### config.mk
export PLATFORM = ihp-sg13g2
export DESIGN_NAME = transport_tx_scheduler_flat
export DESIGN_NICKNAME = d
export VERILOG_FILES = /design/src/rtl/transport_tx_scheduler_if.sv /design/src/rtl/transport_tx_scheduler.sv /design/src/flat_wrapper.sv
export SDC_FILE = /design/constraint.sdc
export NUM_CORES = 1
export LEC_CHECK = 0
export BUFFER_PORTS_ARGS = -buffer_cell sg13g2_buf_4
export CORE_UTILIZATION = 45
export CTS_CLUSTER_DIAMETER = 40
export DETAILED_ROUTE_END_ITERATION = 16
export SYNTH_ARGS = -nofsm -noshare
export SYNTH_HDL_FRONTEND = slang
export SYNTH_SLANG_ARGS = --single-unit
### constraint.sdc
create_clock -name clk -period 3.98 [get_ports clk]
set_clock_uncertainty 0.05 [all_clocks]
set_input_delay 0.796 -clock clk [delete_from_list [all_inputs] [get_ports clk]]
set_output_delay 0.796 -clock clk [all_outputs]
set_load 0.01 [all_outputs]
### src/rtl/transport_tx_scheduler_if.sv
// Signal bundle between the requesters/sender and the transport tx scheduler.
// The master side drives requests and sender status; the slave side is the scheduler.
interface transport_tx_scheduler_if;
    logic        ctrl_req;
    logic [15:0] ctrl_data;
    logic        ctrl_ack;
    logic        aud_valid;
    logic [15:0] aud_data;
    logic        aud_overflow;
    logic [1:0]  tx_cmd;
    logic [15:0] tx_data;
    logic        tx_busy;
    logic        tx_send;
    logic        tx_sending;
    logic        err_timeout;

    modport master (
        output ctrl_req, ctrl_data, aud_valid, aud_data, tx_busy, tx_sending,
        input  ctrl_ack, aud_overflow, tx_cmd, tx_data, tx_send, err_timeout
    );

    modport slave (
        input  ctrl_req, ctrl_data, aud_valid, aud_data, tx_busy, tx_sending,
        output ctrl_ack, aud_overflow, tx_cmd, tx_data, tx_send, err_timeout
    );
endinterface

### src/rtl/transport_tx_scheduler.sv
// Arbitrates control words and buffered audio samples onto the sender's single cmd/data
// input, one word per busy handshake, and schedules the sender's sendData pulses.
module transport_tx_scheduler #(
    parameter int AUD_DEPTH     = 8,
    parameter int CTRL_BURST    = 2,
    parameter int WORDS_PER_PKT = 7,
    parameter int BUSY_TIMEOUT  = 15
) (
    input  logic                     clk,
    input  logic                     reset,
    transport_tx_scheduler_if.slave  io_bus
);

    localparam int PTR_W    = $clog2(AUD_DEPTH);
    localparam int CNT_W    = PTR_W + 1;
    localparam int TMO_W    = $clog2(BUSY_TIMEOUT + 1);
    localparam int STREAK_W = $clog2(CTRL_BURST + 1);
    localparam int WORDS_W  = $clog2(WORDS_PER_PKT + 1);

    typedef enum logic [1:0] {CMD_IDLE = 2'b00, CMD_CTRL = 2'b01, CMD_AUD = 2'b10} cmd_e;
    typedef enum logic [1:0] {G_IDLE, G_ISSUE, G_WAIT_HI, G_WAIT_LO} gstate_e;
    typedef enum logic [1:0] {S_IDLE, S_PULSE, S_WAIT_HI, S_WAIT_LO} sstate_e;

    // Audio FIFO
    logic [15:0]         r_fifo [AUD_DEPTH];
    logic [PTR_W-1:0]    r_wr_ptr;
    logic [PTR_W-1:0]    r_rd_ptr;
    logic [CNT_W-1:0]    r_count;
    logic                r_aud_overflow;

    // Grant FSM
    gstate_e             r_gstate;
    cmd_e                r_tx_cmd;
    logic [15:0]         r_tx_data;
    logic                r_ctrl_ack;
    logic                r_grant_aud;
    logic [TMO_W-1:0]    r_gtimer;
    logic [STREAK_W-1:0] r_ctrl_streak;
    logic [WORDS_W-1:0]  r_aud_words;

    // Send FSM
    sstate_e             r_sstate;
    logic [3:0]          r_owed;
    logic [TMO_W-1:0]    r_stimer;
    logic                r_tx_send;
    logic                r_err_timeout;

    logic w_fifo_full, w_fifo_empty, w_push, w_pop;
    logic w_decide, w_aud_win, w_ctrl_win, w_done, w_owe_send;
    logic w_g_timeout, w_s_timeout, w_s_start;

    assign w_fifo_full  = (r_count == CNT_W'(AUD_DEPTH));
    assign w_fifo_empty = (r_count == '0);
    assign w_push       = io_bus.aud_valid && !w_fifo_full;

    // The ack cycle is skipped so a requester that is still holding ctrl_req for the
    // word just acknowledged is not granted twice.
    assign w_decide   = (r_gstate == G_IDLE) && !io_bus.tx_busy && !r_ctrl_ack;
    assign w_aud_win  = !w_fifo_empty &&
                        (!io_bus.ctrl_req || r_ctrl_streak == STREAK_W'(CTRL_BURST));
    assign w_ctrl_win = io_bus.ctrl_req && !w_aud_win;
    assign w_pop      = w_decide && w_aud_win;

    assign w_done      = (r_gstate == G_WAIT_LO) && !io_bus.tx_busy;
    assign w_owe_send  = w_done &&
                         (!r_grant_aud || r_aud_words == WORDS_W'(WORDS_PER_PKT - 1));
    assign w_g_timeout = (r_gstate == G_WAIT_HI) && !io_bus.tx_busy &&
                         (r_gtimer == TMO_W'(BUSY_TIMEOUT - 1));
    assign w_s_timeout = (r_sstate == S_WAIT_HI) && !io_bus.tx_sending &&
                         (r_stimer == TMO_W'(BUSY_TIMEOUT - 1));
    assign w_s_start   = (r_sstate == S_IDLE) && (r_owed != 4'd0) && !io_bus.tx_sending;

    // NOTE: the sample storage has no reset; only pointers and count define its contents.
    always_ff @(posedge clk) begin
        if (w_push) r_fifo[r_wr_ptr] <= io_bus.aud_data;
    end

    always_ff @(posedge clk) begin
        if (reset) begin
            r_wr_ptr       <= '0;
            r_rd_ptr       <= '0;
            r_count        <= '0;
            r_aud_overflow <= 1'b0;
        end else begin
            if (w_push) r_wr_ptr <= r_wr_ptr + 1'b1;
            if (w_pop)  r_rd_ptr <= r_rd_ptr + 1'b1;
            case ({w_push, w_pop})
                2'b10:   r_count <= r_count + 1'b1;
                2'b01:   r_count <= r_count - 1'b1;
                default: r_count <= r_count;
            endcase
            if (io_bus.aud_valid && w_fifo_full) r_aud_overflow <= 1'b1;
        end
    end

    always_ff @(posedge clk) begin
        if (reset) begin
            r_gstate      <= G_IDLE;
            r_tx_cmd      <= CMD_IDLE;
            r_tx_data     <= '0;
            r_ctrl_ack    <= 1'b0;
            r_grant_aud   <= 1'b0;
            r_gtimer      <= '0;
            r_ctrl_streak <= '0;
            r_aud_words   <= '0;
        end else begin
            r_ctrl_ack <= 1'b0;
            case (r_gstate)
                G_IDLE: begin
                    if (w_decide) begin
                        if (w_fifo_empty) r_ctrl_streak <= '0;
                        if (w_aud_win) begin
                            r_tx_cmd    <= CMD_AUD;
                            r_tx_data   <= r_fifo[r_rd_ptr];
                            r_grant_aud <= 1'b1;
                            r_gstate    <= G_ISSUE;
                        end else if (w_ctrl_win) begin
                            r_tx_cmd    <= CMD_CTRL;
                            r_tx_data   <= io_bus.ctrl_data;
                            r_grant_aud <= 1'b0;
                            r_gstate    <= G_ISSUE;
                        end
                    end
                end
                G_ISSUE: begin
                    r_tx_cmd <= CMD_IDLE;
                    r_gtimer <= '0;
                    r_gstate <= G_WAIT_HI;
                end
                G_WAIT_HI: begin
                    if (io_bus.tx_busy) begin
                        r_gstate <= G_WAIT_LO;
                    end else if (w_g_timeout) begin
                        // The word is dropped, but a control requester is still released.
                        r_ctrl_ack <= !r_grant_aud;
                        r_gstate   <= G_IDLE;
                    end else begin
                        r_gtimer <= r_gtimer + 1'b1;
                    end
                end
                G_WAIT_LO: begin
                    if (w_done) begin
                        r_gstate <= G_IDLE;
                        if (r_grant_aud) begin
                            r_ctrl_streak <= '0;
                            if (r_aud_words == WORDS_W'(WORDS_PER_PKT - 1))
                                r_aud_words <= '0;
                            else
                                r_aud_words <= r_aud_words + 1'b1;
                        end else begin
                            r_ctrl_ack <= 1'b1;
                            if (r_ctrl_streak != STREAK_W'(CTRL_BURST))
                                r_ctrl_streak <= r_ctrl_streak + 1'b1;
                        end
                    end
                end
                default: r_gstate <= G_IDLE;
            endcase
        end
    end

    always_ff @(posedge clk) begin
        if (reset) begin
            r_sstate  <= S_IDLE;
            r_owed    <= 4'd0;
            r_stimer  <= '0;
            r_tx_send <= 1'b0;
        end else begin
            case ({w_owe_send, w_s_start})
                2'b10:   if (r_owed != 4'hF) r_owed <= r_owed + 4'd1;
                2'b01:   r_owed <= r_owed - 4'd1;
                default: r_owed <= r_owed;
            endcase
            case (r_sstate)
                S_IDLE: begin
                    if (w_s_start) begin
                        r_tx_send <= 1'b1;
                        r_sstate  <= S_PULSE;
                    end
                end
                S_PULSE: begin
                    r_tx_send <= 1'b0;
                    r_stimer  <= '0;
                    r_sstate  <= S_WAIT_HI;
                end
                S_WAIT_HI: begin
                    if (io_bus.tx_sending)  r_sstate <= S_WAIT_LO;
                    else if (w_s_timeout)   r_sstate <= S_IDLE;
                    else                    r_stimer <= r_stimer + 1'b1;
                end
                S_WAIT_LO: begin
                    if (!io_bus.tx_sending) r_sstate <= S_IDLE;
                end
                default: r_sstate <= S_IDLE;
            endcase
        end
    end

    always_ff @(posedge clk) begin
        if (reset)                           r_err_timeout <= 1'b0;
        else if (w_g_timeout || w_s_timeout) r_err_timeout <= 1'b1;
    end

    assign io_bus.ctrl_ack     = r_ctrl_ack;
    assign io_bus.aud_overflow = r_aud_overflow;
    assign io_bus.tx_cmd       = r_tx_cmd;
    assign io_bus.tx_data      = r_tx_data;
    assign io_bus.tx_send      = r_tx_send;
    assign io_bus.err_timeout  = r_err_timeout;

endmodule

### src/flat_wrapper.sv
// flat-port wrapper written by rule: the top's interface ports become plain ports
module transport_tx_scheduler_flat 
#(
    parameter int AUD_DEPTH     = 8,
    parameter int CTRL_BURST    = 2,
    parameter int WORDS_PER_PKT = 7,
    parameter int BUSY_TIMEOUT  = 15
)
  (clk, reset, io_bus_ctrl_req, io_bus_ctrl_data, io_bus_aud_valid, io_bus_aud_data, io_bus_tx_busy, io_bus_tx_sending, io_bus_ctrl_ack, io_bus_aud_overflow, io_bus_tx_cmd, io_bus_tx_data, io_bus_tx_send, io_bus_err_timeout);
  transport_tx_scheduler_if io_bus_i ();
  input  logic clk;
  input  logic reset;
  input wire logic [$bits(io_bus_i.ctrl_req)-1:0] io_bus_ctrl_req;
  input wire logic [$bits(io_bus_i.ctrl_data)-1:0] io_bus_ctrl_data;
  input wire logic [$bits(io_bus_i.aud_valid)-1:0] io_bus_aud_valid;
  input wire logic [$bits(io_bus_i.aud_data)-1:0] io_bus_aud_data;
  input wire logic [$bits(io_bus_i.tx_busy)-1:0] io_bus_tx_busy;
  input wire logic [$bits(io_bus_i.tx_sending)-1:0] io_bus_tx_sending;
  output wire logic [$bits(io_bus_i.ctrl_ack)-1:0] io_bus_ctrl_ack;
  output wire logic [$bits(io_bus_i.aud_overflow)-1:0] io_bus_aud_overflow;
  output wire logic [$bits(io_bus_i.tx_cmd)-1:0] io_bus_tx_cmd;
  output wire logic [$bits(io_bus_i.tx_data)-1:0] io_bus_tx_data;
  output wire logic [$bits(io_bus_i.tx_send)-1:0] io_bus_tx_send;
  output wire logic [$bits(io_bus_i.err_timeout)-1:0] io_bus_err_timeout;
  assign io_bus_i.ctrl_req = io_bus_ctrl_req;
  assign io_bus_i.ctrl_data = io_bus_ctrl_data;
  assign io_bus_i.aud_valid = io_bus_aud_valid;
  assign io_bus_i.aud_data = io_bus_aud_data;
  assign io_bus_i.tx_busy = io_bus_tx_busy;
  assign io_bus_i.tx_sending = io_bus_tx_sending;
  assign io_bus_ctrl_ack = io_bus_i.ctrl_ack;
  assign io_bus_aud_overflow = io_bus_i.aud_overflow;
  assign io_bus_tx_cmd = io_bus_i.tx_cmd;
  assign io_bus_tx_data = io_bus_i.tx_data;
  assign io_bus_tx_send = io_bus_i.tx_send;
  assign io_bus_err_timeout = io_bus_i.err_timeout;
  transport_tx_scheduler #(.AUD_DEPTH(AUD_DEPTH), .CTRL_BURST(CTRL_BURST), .WORDS_PER_PKT(WORDS_PER_PKT), .BUSY_TIMEOUT(BUSY_TIMEOUT)) u_core (.clk(clk), .reset(reset), .io_bus(io_bus_i));
endmodule
; Word-level counts from Yosys, hierarchy flattened
; Memory sizes are Yosys's and may differ from the RTL's. A register that Yosys moved wholly into a read port is not among the register bits.
; Index checks and enable logic that the tools add are counted.
[totals]
mem_count = 1
input_bits = 38
output_inout_bits = 22
reg_bits = 54
ram_bits = 128
[mem_list]
columns = memory, words, word_bits, read_ports, rd_clocked_by_memory_dff, wr, line_no
row1 = u_core.r_fifo, 8, 16, 1, 1, 1, transport_tx_scheduler.sv:25  ; logic [15:0] r_fifo [AUD_DEPTH];
[op_classes]
add_sub_neg = 10
n_mux = 46
n_eq_ne = 31
n_reduce_logical = 48
[ops]
columns = operator, n
row1 = 2-to-1 mux 2 bit, 17
row2 = 2-to-1 mux 16 bit, 2
row3 = one-hot mux 4 bit (2 select lines), 4
row4 = 2-to-1 mux 4 bit, 5
row5 = AND reduction 3 bit, 6
row6 = "adder 4 x 1 -> 4 bit, second input constant", 4
row7 = one-hot mux 2 bit (4 select lines), 2
row8 = nonzero test 2 bit, 8
row9 = logical AND 1 bit, 15
row10 = "== test 2 bit, second input constant", 7
row11 = "== test 4 bit, second input constant", 3
row12 = "!= test 2 bit, second input constant", 6
row13 = "!= test 2 x 1 -> 1 bit, second input constant", 5
row14 = "adder 3 x 1 -> 3 bit, second input constant", 3
row15 = 2-to-1 mux 1 bit, 9
row16 = 2-to-1 mux 3 bit, 3
row17 = "!= test 3 x 2 -> 1 bit, second input constant", 3
row18 = "== test 2 x 1 -> 1 bit, second input constant", 4
row19 = zero test 1 bit, 8
row20 = one-hot mux 2 bit (2 select lines), 2
row21 = "subtractor 4 x 1 -> 4 bit, second input constant", 2
row22 = AND reduction 5 bit, 1
row23 = zero test 2 bit, 2
row24 = zero test 4 bit, 1
row25 = other kinds (9), 13

; Depth between registers and ports, before layout
; Gate-level depths: netlist (run 1).
[logic_depth]
depth_word = 9
depth_mapped = 9
depth_no_buf = 5

; Worst setup path after synthesis (run 1)
; Ideal clock, no wire load.
[synth_timing]
path_kind = input to register
start = in io_bus_tx_busy
end = reg (tool-made name)
t_required_ns = 3.808
arrival_ns = 1.670
stages = 7
setup_time_ns = 0.122
path_slack_ns = 2.138
cell_sequence = buf_16 or4_1 a221oi_1 buf_8 nand3_1 xor2_1 nor2_2
[synth_lines]
columns = element, line_no
row1 = from (decl), flat_wrapper.sv:17  ; input wire logic [$bits(io_bus_i.tx_busy)-1:0] io_bus_tx_busy;

; Worst setup path in the final report (run 1)
[layout_timing]
start = in io_bus_aud_valid
end = mem u_core.r_fifo[2][7]
[layout_via]
elab_chain_len = 3
[layout_lines]
columns = element, line_no
row1 = from (decl), flat_wrapper.sv:15  ; input wire logic [$bits(io_bus_i.aud_valid)-1:0] io_bus_aud_valid;
row2 = logical AND 1 bit, transport_tx_scheduler.sv:54  ; assign w_push = io_bus.aud_valid && !w_fifo_full;
row3 = 2-to-1 mux 1 bit, transport_tx_scheduler.sv:75  ; if (w_push) r_fifo[r_wr_ptr] <= io_bus.aud_data;
row4 = 2-to-1 mux 1 bit (implied by the code), transport_tx_scheduler.sv:75
row5 = to (decl), transport_tx_scheduler.sv:25
; No other way between the ends.

==> results of run 1 <==
==> sequential cells by signal (all words and copies together) (netlist names), named ones only <==
name,count
u_core.r_count,4
u_core.r_wr_ptr,3
u_core.io_bus.tx_cmd,2
u_core.io_bus.ctrl_ack,1
u_core.io_bus.aud_overflow,1
u_core.r_rd_ptr,3
u_core.io_bus.tx_send,1
u_core.r_ctrl_streak,2
u_core.io_bus.tx_data,16
u_core.r_fifo,128
u_core.r_sstate,2
u_core.io_bus.err_timeout,1
u_core.r_stimer,4
u_core.r_gstate,2
u_core.r_grant_aud,1
u_core.r_owed,4
u_core.r_aud_words,3
u_core.r_gtimer,4
==> critical path, delay by kind of cell <==
family	cells	cell delay (ns)
AOI/OAI and AO/OA	1	0.10
buffers and inverters	4	0.62
muxes	1	0.20
and+or+nand+nor	2	0.58
==> power groups by stage <==
stage	sequential [mW]	combinational [mW]	clock, mW
after floorplan	2.96	0.424	0
after global placement	2.99	0.529	0
after detailed placement	3.00	0.533	0
after CTS	2.97	0.538	1.80
after global routing	2.99	0.588	1.88
final	2.97	0.534	1.78
==> per-stage QoR <==
step	worst slack [ns]	area (sq um)	hold slack, ns	utilization (%)
after detailed placement	1.505	18020	0.2378	51.31
after global routing	1.751	19560	0.2692	55.71
final	1.881	19560	0.2411	55.71
after global placement	1.604	18020	0.2314	51.31
after floorplan	2.138	17600	0.2308	-
after CTS	1.901	19560	0.2459	55.71
==> layer usage <==
metal,GRT usage [%],share of wire [%],wire (microns)
Metal2,17.61,53,14460
Metal3,12.05,46,12550
Metal4,0,0.57,154
Metal5,0,0,0
==> cell families after synthesis <==
logic type,after synthesis,share of synthesized area [%]
xor+xnor,10,0.8926
compound gates,65,4.529
buf+inv,87,5.445
other cells,1,0.04463
flops,185,55.73
simple gates,208,11.30
mux,179,22.06
==> worst paths after layout <==
check / start / end / slack (ns)
max: io_bus_aud_valid / u_core.r_fifo[2][7] / 1.88
min: u_core.io_bus.aud_overflow / u_core.io_bus.aud_overflow / 0.24
max reg2reg: u_core.r_count[0] / u_core.r_fifo[2][7] / 2.00
min reg2reg: u_core.io_bus.aud_overflow / u_core.io_bus.aud_overflow / 0.24
==> layout by cell type, fill, tap and decap left out, drive strengths merged, types with 9 or more instances in the layout <==
master and instances:
a21oi 27, a221oi 18, buf 159, dfrbpq 185
inv 22, mux2 162, mux4 17, nand2 16
nand2b 25, nand3 16, nor2 68, nor3 44
o21ai 9, tiehi 185
==> layout make-up <==
cell class | count | area (sq um)
multi-input combinational | 462 | 6307
tie | 185 | 1343
sequential | 185 | 9063
fill | 1837 | 15550
timing repair buffer | 110 | 1227
clock inverter | 7 | 38.10
clock buffer | 49 | 1504
inverter | 15 | 81.65
==> impl_metrics.ini, run 1 <==
[power_and_ir_drop]
p_per_area_mw_per_mm2 = 270.3
p_leak_nw = 1098
pwr-share-seq_pct = 56.2
switching_power_mw = 0.9010
p_sw_share_pct = 17.04
combPwrFrac_pct = 10.1
ir_drop_v = 0.004149
clkPwrFrac_pct = 33.7
internal-power_mw = 4.385
p_total_mw = 5.287

[clocking]
cts_made_buffers = 49
numClockSinks = 185
cts_setup_buffers = 0
cts.clk_slew.worst_paths_ns = 0.03
hold_buffers = 0
clk_latency_ns = 0.37
cts-resized-gates = 0
clockBufferDepth = 3
ctsHtreeMaxLevel = 5
cts_tree = built
cts_root_buf = buf_8

[worst_setup_path]
cp_data_required_time_ns = 4.18
critPathCaptureType = register
slowest_stage = nor3_1
cp.arrival_ns = 2.30
path_class = input port to register
rr_worst_depth = 7
cp_max_fo = 6
cp-start-kind = input port
crit_path_frequent_cell = buf_1
max_stage_delay_ns = 0.48
path_cells = buf_4 > inv_1 > a21oi_2 > nand2b_2 > nor3_1 > buf_1 > buf_1 > mux2_1

[logic_synthesis]
ys_types = 37
yosysTopAreaCell = dfrbpq_1
synth_common_cells = dfrbpq_1, mux2_1, nor2_1
yosys_warnings = 1
synth.area.top_cells = dfrbpq_1, mux2_1, mux4_1
ys.flop_type = dfrbpq_1
synth.most_common_cell = dfrbpq_1
syn_area_sq_mm = 0.01626
syn_area_per_cell_sq_um = 22.13
synth_seq_cells = 185
syn_inst = 735
ys_seq_area_share_pct = 55.73
synth_top_area_share_pct = 55.73

[timing]
rsz0062_at_grt = no
drv_fanout = 1
setup_viol = 0
finalHoldViolCount = 0
worstMarginPinSlew_ns = 0.6187
relSlewSlack_pct = 75.33
fin_crit_sh_pct = 52.74
period_minus_slack_ns = 2.099
fin_tns_setup_ns = 0
clock.fmax_mhz = 476.4
finalMaxSlewViolations = 0

[place]
gp_routability_congestion = 0.4613
post-dp-hpwl_microns = 19950
dpl.cell_count = 957
portBuffers = 59

[floorplan]
dieArea_sq_mm = 0.05067
ios = 60
die_h_microns = 225.1
rows = 49
core-area_sq_mm = 0.03512
die_x_microns = 225.1
start_util_pct = 46.31
n_tap_cell = 0

[outcome]
status = finished with violations
violations = max-fanout violations

[layout]
nets = 1046
stdcell_count = 1013
n_antenna_cell = 0
final_layout_size_suffix_gt1_share_pct = 11.55
syn2layout_area_growth_pct = 20.29

[job]
cap_violations = 0

[hold_path]
hold_path.class = register to register
hold_depth = 2

[detailed_routing]
viasPerCell = 5.674
drc = 0
postRouteAntennaNets = 0
first_pass_iters = 4
wl_per_cell_microns = 26.82
vias = 5748
drtIter0Drc = 185
wirelength_microns = 27170

[global_routing]
track_usage_pct = 7.276
grt_pass1_vias = 6229
grt_max_degree = 17
grt_first_pass_wirelength_microns = 42410
grt_antenna_before_repair = 0
grt-ovfl-total = 0
No activity file was read; power rests on OpenSTA's default activity.
==> run 2, diff against run 1 <==
--- a/config.mk
+++ b/config.mk
@@ -5,10 +5,12 @@
 export SDC_FILE = /design/constraint.sdc
 export NUM_CORES = 1
 export LEC_CHECK = 0
+export ABC_AREA = 1
 export BUFFER_PORTS_ARGS = -buffer_cell sg13g2_buf_4
 export CORE_UTILIZATION = 45
 export CTS_CLUSTER_DIAMETER = 40
 export DETAILED_ROUTE_END_ITERATION = 16
+export PLACE_DENSITY = 0.67
 export SYNTH_ARGS = -nofsm -noshare
 export SYNTH_HDL_FRONTEND = slang
 export SYNTH_SLANG_ARGS = --single-unit
==> constraint.sdc (replaced) <==
create_clock -name clk -period 1.85 [get_ports clk]
set_clock_uncertainty 0.05 [all_clocks]
set_input_delay 0.37 -clock clk [delete_from_list [all_inputs] [get_ports clk]]
set_output_delay 0.37 -clock clk [all_outputs]
set_load 0.01 [all_outputs]
==> run 2 against run 1 <==
The flow still finishes with violations (max-fanout violations). Global-route usage is 0.75 points higher. Via count is 31% higher. Utilization is 0.46 points higher. Routed wire length is 12% higher. Count of clock-buffer cells in the layout stayed put. Register-to-register slack worse by 1.7 ns. Final cell count is 36% higher. Critical path depth stayed put. Setup slack worse by 1.5 ns. Clock power is 110% higher. Largest cell class unchanged. Largest power group unchanged.
==> impl_metrics.ini, run 2 <==
[outcome]
status = finished with violations
violations = max-fanout violations

[logic_synthesis]
synth_seq_cells = 185
synth.most_common_cell = o21ai_1
yosys_warnings = 1
ys.flop_type = dfrbpq_1
synth_top_area_share_pct = 55.13
synth_common_cells = o21ai_1, dfrbpq_1, nand2_1
ys_seq_area_share_pct = 55.13
ys_types = 29
synth.area.top_cells = dfrbpq_1, o21ai_1, nand2_1
syn_inst = 1055
syn_area_per_cell_sq_um = 15.58
yosysTopAreaCell = dfrbpq_1
syn_area_sq_mm = 0.01644

[clocking]
cts_setup_buffers = 0
clk_latency_ns = 0.37
cts_root_buf = buf_8
cts-resized-gates = 0
cts_made_buffers = 49
hold_buffers = 0
ctsHtreeMaxLevel = 5
numClockSinks = 185
cts_tree = built
clockBufferDepth = 3
cts.clk_slew.worst_paths_ns = 0.03

[layout]
seqCellArea_sq_mm = 0.009063
regMostFlops = u_core.r_fifo
layout_commonest_cell = o21ai_1
nFillCells = 2025
syn2layout_area_growth_pct = 23.06
n_antenna_cell = 0
largest_reg_flops = 128
nets = 1414
multi_input_area_sq_mm = 0.006151
final_layout_size_suffix_gt1_share_pct = 10.79
final_cell_mix = o21ai_1, dfrbpq_1, tiehi

[floorplan]
start_util_pct = 45.64
die_x_microns = 226.1
die_h_microns = 226.1
n_tap_cell = 0
rows = 50
ios = 60
dieArea_sq_mm = 0.05113
core-area_sq_mm = 0.03602

[timing]
rsz0062_at_grt = no
drv_fanout = 1
fin_tns_setup_ns = 0
setup_viol = 0
worstMarginPinSlew_ns = 0.3550
finalMaxSlewViolations = 0
period_minus_slack_ns = 1.513
relSlewSlack_pct = 85.84
fin_crit_sh_pct = 81.78
clock.fmax_mhz = 660.9
finalHoldViolCount = 0

[global_routing]
grt-ovfl-total = 0
track_usage_pct = 8.024
grt_max_degree = 17
grt_first_pass_wirelength_microns = 48450
grt_antenna_before_repair = 0
grt_pass1_vias = 7777

[worst_setup_path]
path_class = register to register
cp.arrival_ns = 1.70
cp-start-kind = register
critPathCaptureType = register
cp_max_fo = 8
cp_data_required_time_ns = 2.03

[detailed_routing]
wirelength_microns = 30480
first_pass_iters = 4
drtIter0Drc = 323
drc = 0
vias = 7535
viasPerCell = 5.456
wl_per_cell_microns = 22.07
postRouteAntennaNets = 0

[power_and_ir_drop]
ir_drop_v = 0.008136
p_total_mw = 12.22
p_leak_nw = 1091
p_per_area_mw_per_mm2 = 604.3

[place]
gp_routability_congestion = 0.4594
portBuffers = 59
post-dp-hpwl_microns = 23280

[job]
cap_violations = 0

[hold_path]
hold_path.class = input port to register
run 2: cell count changes in the layout (fill, tap and decap cells not counted), moves of 35 or more:
| cell | change |
|---|---|
| buf_1 | +35 |
| inv_1 | +72 |
| nand2_1 | +147 |
| nor2_1 | -36 |
| mux2_1 | -162 |
| nand2b_1 | +40 |
| nand3_1 | +80 |
| a21oi_1 | +72 |
| o21ai_1 | +186 |
run 2: kinds of logic after synthesis:
kind of cell	Yosys count	synth area share, %
compound gates	295	16.37
xor+xnor	5	0.4415
buf+inv	165	7.406
flops	185	55.13
other cells	1	0.04415
simple gates	404	20.61
run 2: report_power, final:
group / switching, mW / internal (mW)
registers: 0.274 / 6.41
clock network: 1.23 / 2.58
logic: 0.999 / 0.732
run 2: worst paths after layout:
kind,from,end,slack (ns),cells after the start
max,u_core.r_count[0],u_core.r_fifo[6][0],0.34,8
max reg2reg,u_core.r_count[0],u_core.r_fifo[6][0],0.34,8
min reg2reg,u_core.r_gtimer[3],u_core.r_gtimer[3],0.22,1
min,reset,u_core.r_gstate[1],0.11,2
run 2: routing by layer:
metal	global-route usage (%)	part of all wire, %	routed length [microns]
Metal5	0	0.056	17
Metal4	0.06004	1.5	457
Metal3	14.00	48	14560
Metal2	18.44	51	15450
run 2: area by class of cell:
cell class | instances | area share (%)
clock buffer | 49 | 7.436
clock inverter | 7 | 0.1884
inverter | 97 | 2.736
multi-input combinational | 704 | 30.41
sequential | 185 | 44.80
tie | 185 | 6.637
timing repair buffer | 154 | 7.794
run 2: metrics by stage:
stage | util (%) | cells | hold WS [ns] | worst slack, ns | instance area [sq um]
finish | 56.17 | 1381 | 0.1133 | 0.3370 | 20230
CTS | 56.17 | 1381 | 0.08883 | 0.3439 | 20230
global route | 56.17 | 1381 | 0.08554 | 0.1736 | 20230
detailed placement | 51.88 | 1325 | 0.2175 | 0.3188 | 18690
floorplan | - | 1239 | 0.2008 | 0.5238 | 17770
global placement | 51.88 | 1325 | 0.2106 | 0.3340 | 18690
run 2: worst max-delay path, stage by stage, from the launching register on:
cell	delay (ns)
dfrbpq_1	0.26
nor2_2	0.09
nand2_1	0.06
nand2_2	0.13
inv_1	0.11
nand3_1	0.26
buf_1	0.19
buf_2	0.14
o21ai_1	0.10
==> run 3, diff against run 2 <==
--- a/config.mk
+++ b/config.mk
@@ -5,12 +5,11 @@
 export SDC_FILE = /design/constraint.sdc
 export NUM_CORES = 1
 export LEC_CHECK = 0
-export ABC_AREA = 1
+export ABC_AREA = 0
 export BUFFER_PORTS_ARGS = -buffer_cell sg13g2_buf_4
 export CORE_UTILIZATION = 45
 export CTS_CLUSTER_DIAMETER = 40
 export DETAILED_ROUTE_END_ITERATION = 16
-export PLACE_DENSITY = 0.67
 export SYNTH_ARGS = -nofsm -noshare
 export SYNTH_HDL_FRONTEND = slang
 export SYNTH_SLANG_ARGS = --single-unit
==> constraint.sdc (replaced) <==
create_clock -name clk -period 1.4 [get_ports clk]
set_clock_uncertainty 0.05 [all_clocks]
set_input_delay 0.28 -clock clk [delete_from_list [all_inputs] [get_ports clk]]
set_output_delay 0.28 -clock clk [all_outputs]
set_load 0.01 [all_outputs]
==> run 3 against run 2 <==
The flow still finishes with violations (max-fanout violations). Critical path type unchanged. Total power increased by 24%. Routed wire length decreased by 9.5%. Critical path depth decreased by 1. Worst hold slack got worse by 0.051 ns. Largest power group unchanged.
==> impl_metrics.ini, run 3 (synthesis gave the netlist of run 1 again) <==
[clocking]
ctsHtreeMaxLevel = 5
cts_made_buffers = 49
clk_latency_ns = 0.37
cts_tree = built
clockBufferDepth = 3
numClockSinks = 185
cts.clk_slew.worst_paths_ns = 0.03
cts_root_buf = buf_8

[timing]
finalHoldViolCount = 0
setup_slack_ns = 0.09432
relSlewSlack_pct = 89.84
fin_tns_setup_ns = 0
setup_viol = 0
finalMaxSlewViolations = 0
clock.fmax_mhz = 765.9
drv_fanout = 1
period_minus_slack_ns = 1.306
fin_crit_sh_pct = 93.26
worstMarginPinSlew_ns = 0.2549

[global_routing]
grt_antenna_before_repair = 0
grt_first_pass_wirelength_microns = 43370
grt_max_degree = 17
grt_pass1_vias = 6419
track_usage_pct = 7.417
grt-ovfl-total = 0

[layout]
nFillCells = 1792
largest_reg_flops = 128
stdcell_count = 1043
final_layout_size_suffix_gt1_share_pct = 15.53
n_antenna_cell = 0
multi_input_area_sq_mm = 0.006323
finalInstanceArea_sq_mm = 0.02005
syn2layout_area_growth_pct = 23.28
seqCellArea_sq_mm = 0.009065
layout_commonest_cell = tiehi
regMostFlops = u_core.r_fifo
nets = 1076
final_cell_mix = tiehi, dfrbpq_1, mux2_1

[detailed_routing]
wl_per_cell_microns = 26.44
postRouteAntennaNets = 0
vias = 5871
viasPerCell = 5.629
drc = 0
wl_metal2_microns = 14840
wl_metal4_microns = 143
drtIter0Drc = 224
wirelength_microns = 27570
wl_metal3_microns = 12590
highest_layer = Metal4
first_pass_iters = 4

[power_and_ir_drop]
p_leak_nw = 1082
p_per_area_mw_per_mm2 = 754.7
ir_drop_v = 0.006286

[outcome]
status = finished with violations
violations = max-fanout violations

[place]
dpl.cell_count = 982
post-dp-hpwl_microns = 20260
place_area_sq_mm = 0.01843
place_ws_ns = -0.06764
gp_routability_congestion = 0.4601
portBuffers = 59

[floorplan]
start_util_pct = 46.31
ios = 60
rows = 49
die_x_microns = 225.1
n_tap_cell = 0
core-area_sq_mm = 0.03512
die_h_microns = 225.1
dieArea_sq_mm = 0.05067

[hold_path]
hold_path.class = input port to register

[worst_setup_path]
cp_data_required_time_ns = 1.60
path_class = register to register
critPathCaptureType = register
cp.arrival_ns = 1.51
cp-start-kind = register
cp_max_fo = 8

[job]
cap_violations = 0
## run 3: changes by cell type in the layout (fill, tap and decap cells not counted), moves of 26 or more
cell	previous run	this run
inv_1	94	22
nand2_1	163	16
a21oi_1	96	24
buf_1	86	39
o21ai_1	195	9
mux2_1	0	162
nor2_1	31	67
nor3_1	15	41
nand2b_1	64	24
nand3_1	96	16
## run 3: metal layers
metal   up-vias  track usage (%)
Metal1     3194                -
Metal2     2639            17.90
Metal3       38            12.32
Metal4        0                0
Metal5        -                0
## run 3: what timing repair did
action	CTS	global route
resized for setup	0	5
endpoints found under the hold margin	2	0
endpoints found under the setup margin	3	44
pin swaps	1	2
setup buffers	0	4
hold buffers	1	0
## run 3: cell type report
class,count,area share (%)
tie,185,6.697
clock inverter,7,0.1900
inverter,15,0.4072
multi-input combinational,462,31.54
sequential,185,45.21
clock buffer,49,7.502
timing repair buffer,140,8.452
## run 3: through the flow
step | total power, mW | hold WS, ns | utilization (%)
finish | 15.13 | 0.06229 | 57.09
global route | 15.63 | 0.04553 | 57.09
CTS | 15.20 | 0.04118 | 56.93
detailed placement | 10.12 | 0.2380 | 52.49
global placement | 10.09 | 0.2313 | 52.49
floorplan | 9.608 | 0.2308 | -
## run 3: critical path: stages (launching register included)
cell,delay [ns]
dfrbpq_1,0.21
nor4_2,0.23
a21o_1,0.16
buf_2,0.15
buf_8,0.11
nor3_1,0.04
a221oi_1,0.16
nor3_1,0.07
## run 3: where the power goes
group / internal, mW / total [mW] / switching [mW]
sequential: 8.16 / 8.45 / 0.285
combinational: 0.982 / 1.62 / 0.634
clock: 3.41 / 5.07 / 1.66
## run 3: path summary, 6_finish.rpt
| check | startpoint | to | slack (ns) | cells after the start |
|---|---|---|---|---|
| setup / recovery | u_core.r_count[0] | u_core.io_bus.tx_data[1] | 0.09 | 7 |
| hold / removal | io_bus_aud_valid | u_core.io_bus.aud_overflow | 0.06 | 3 |
| setup reg to reg | u_core.r_count[0] | u_core.io_bus.tx_data[1] | 0.09 | 7 |
| hold reg to reg | u_core.io_bus.aud_overflow | u_core.io_bus.aud_overflow | 0.24 | 2 |
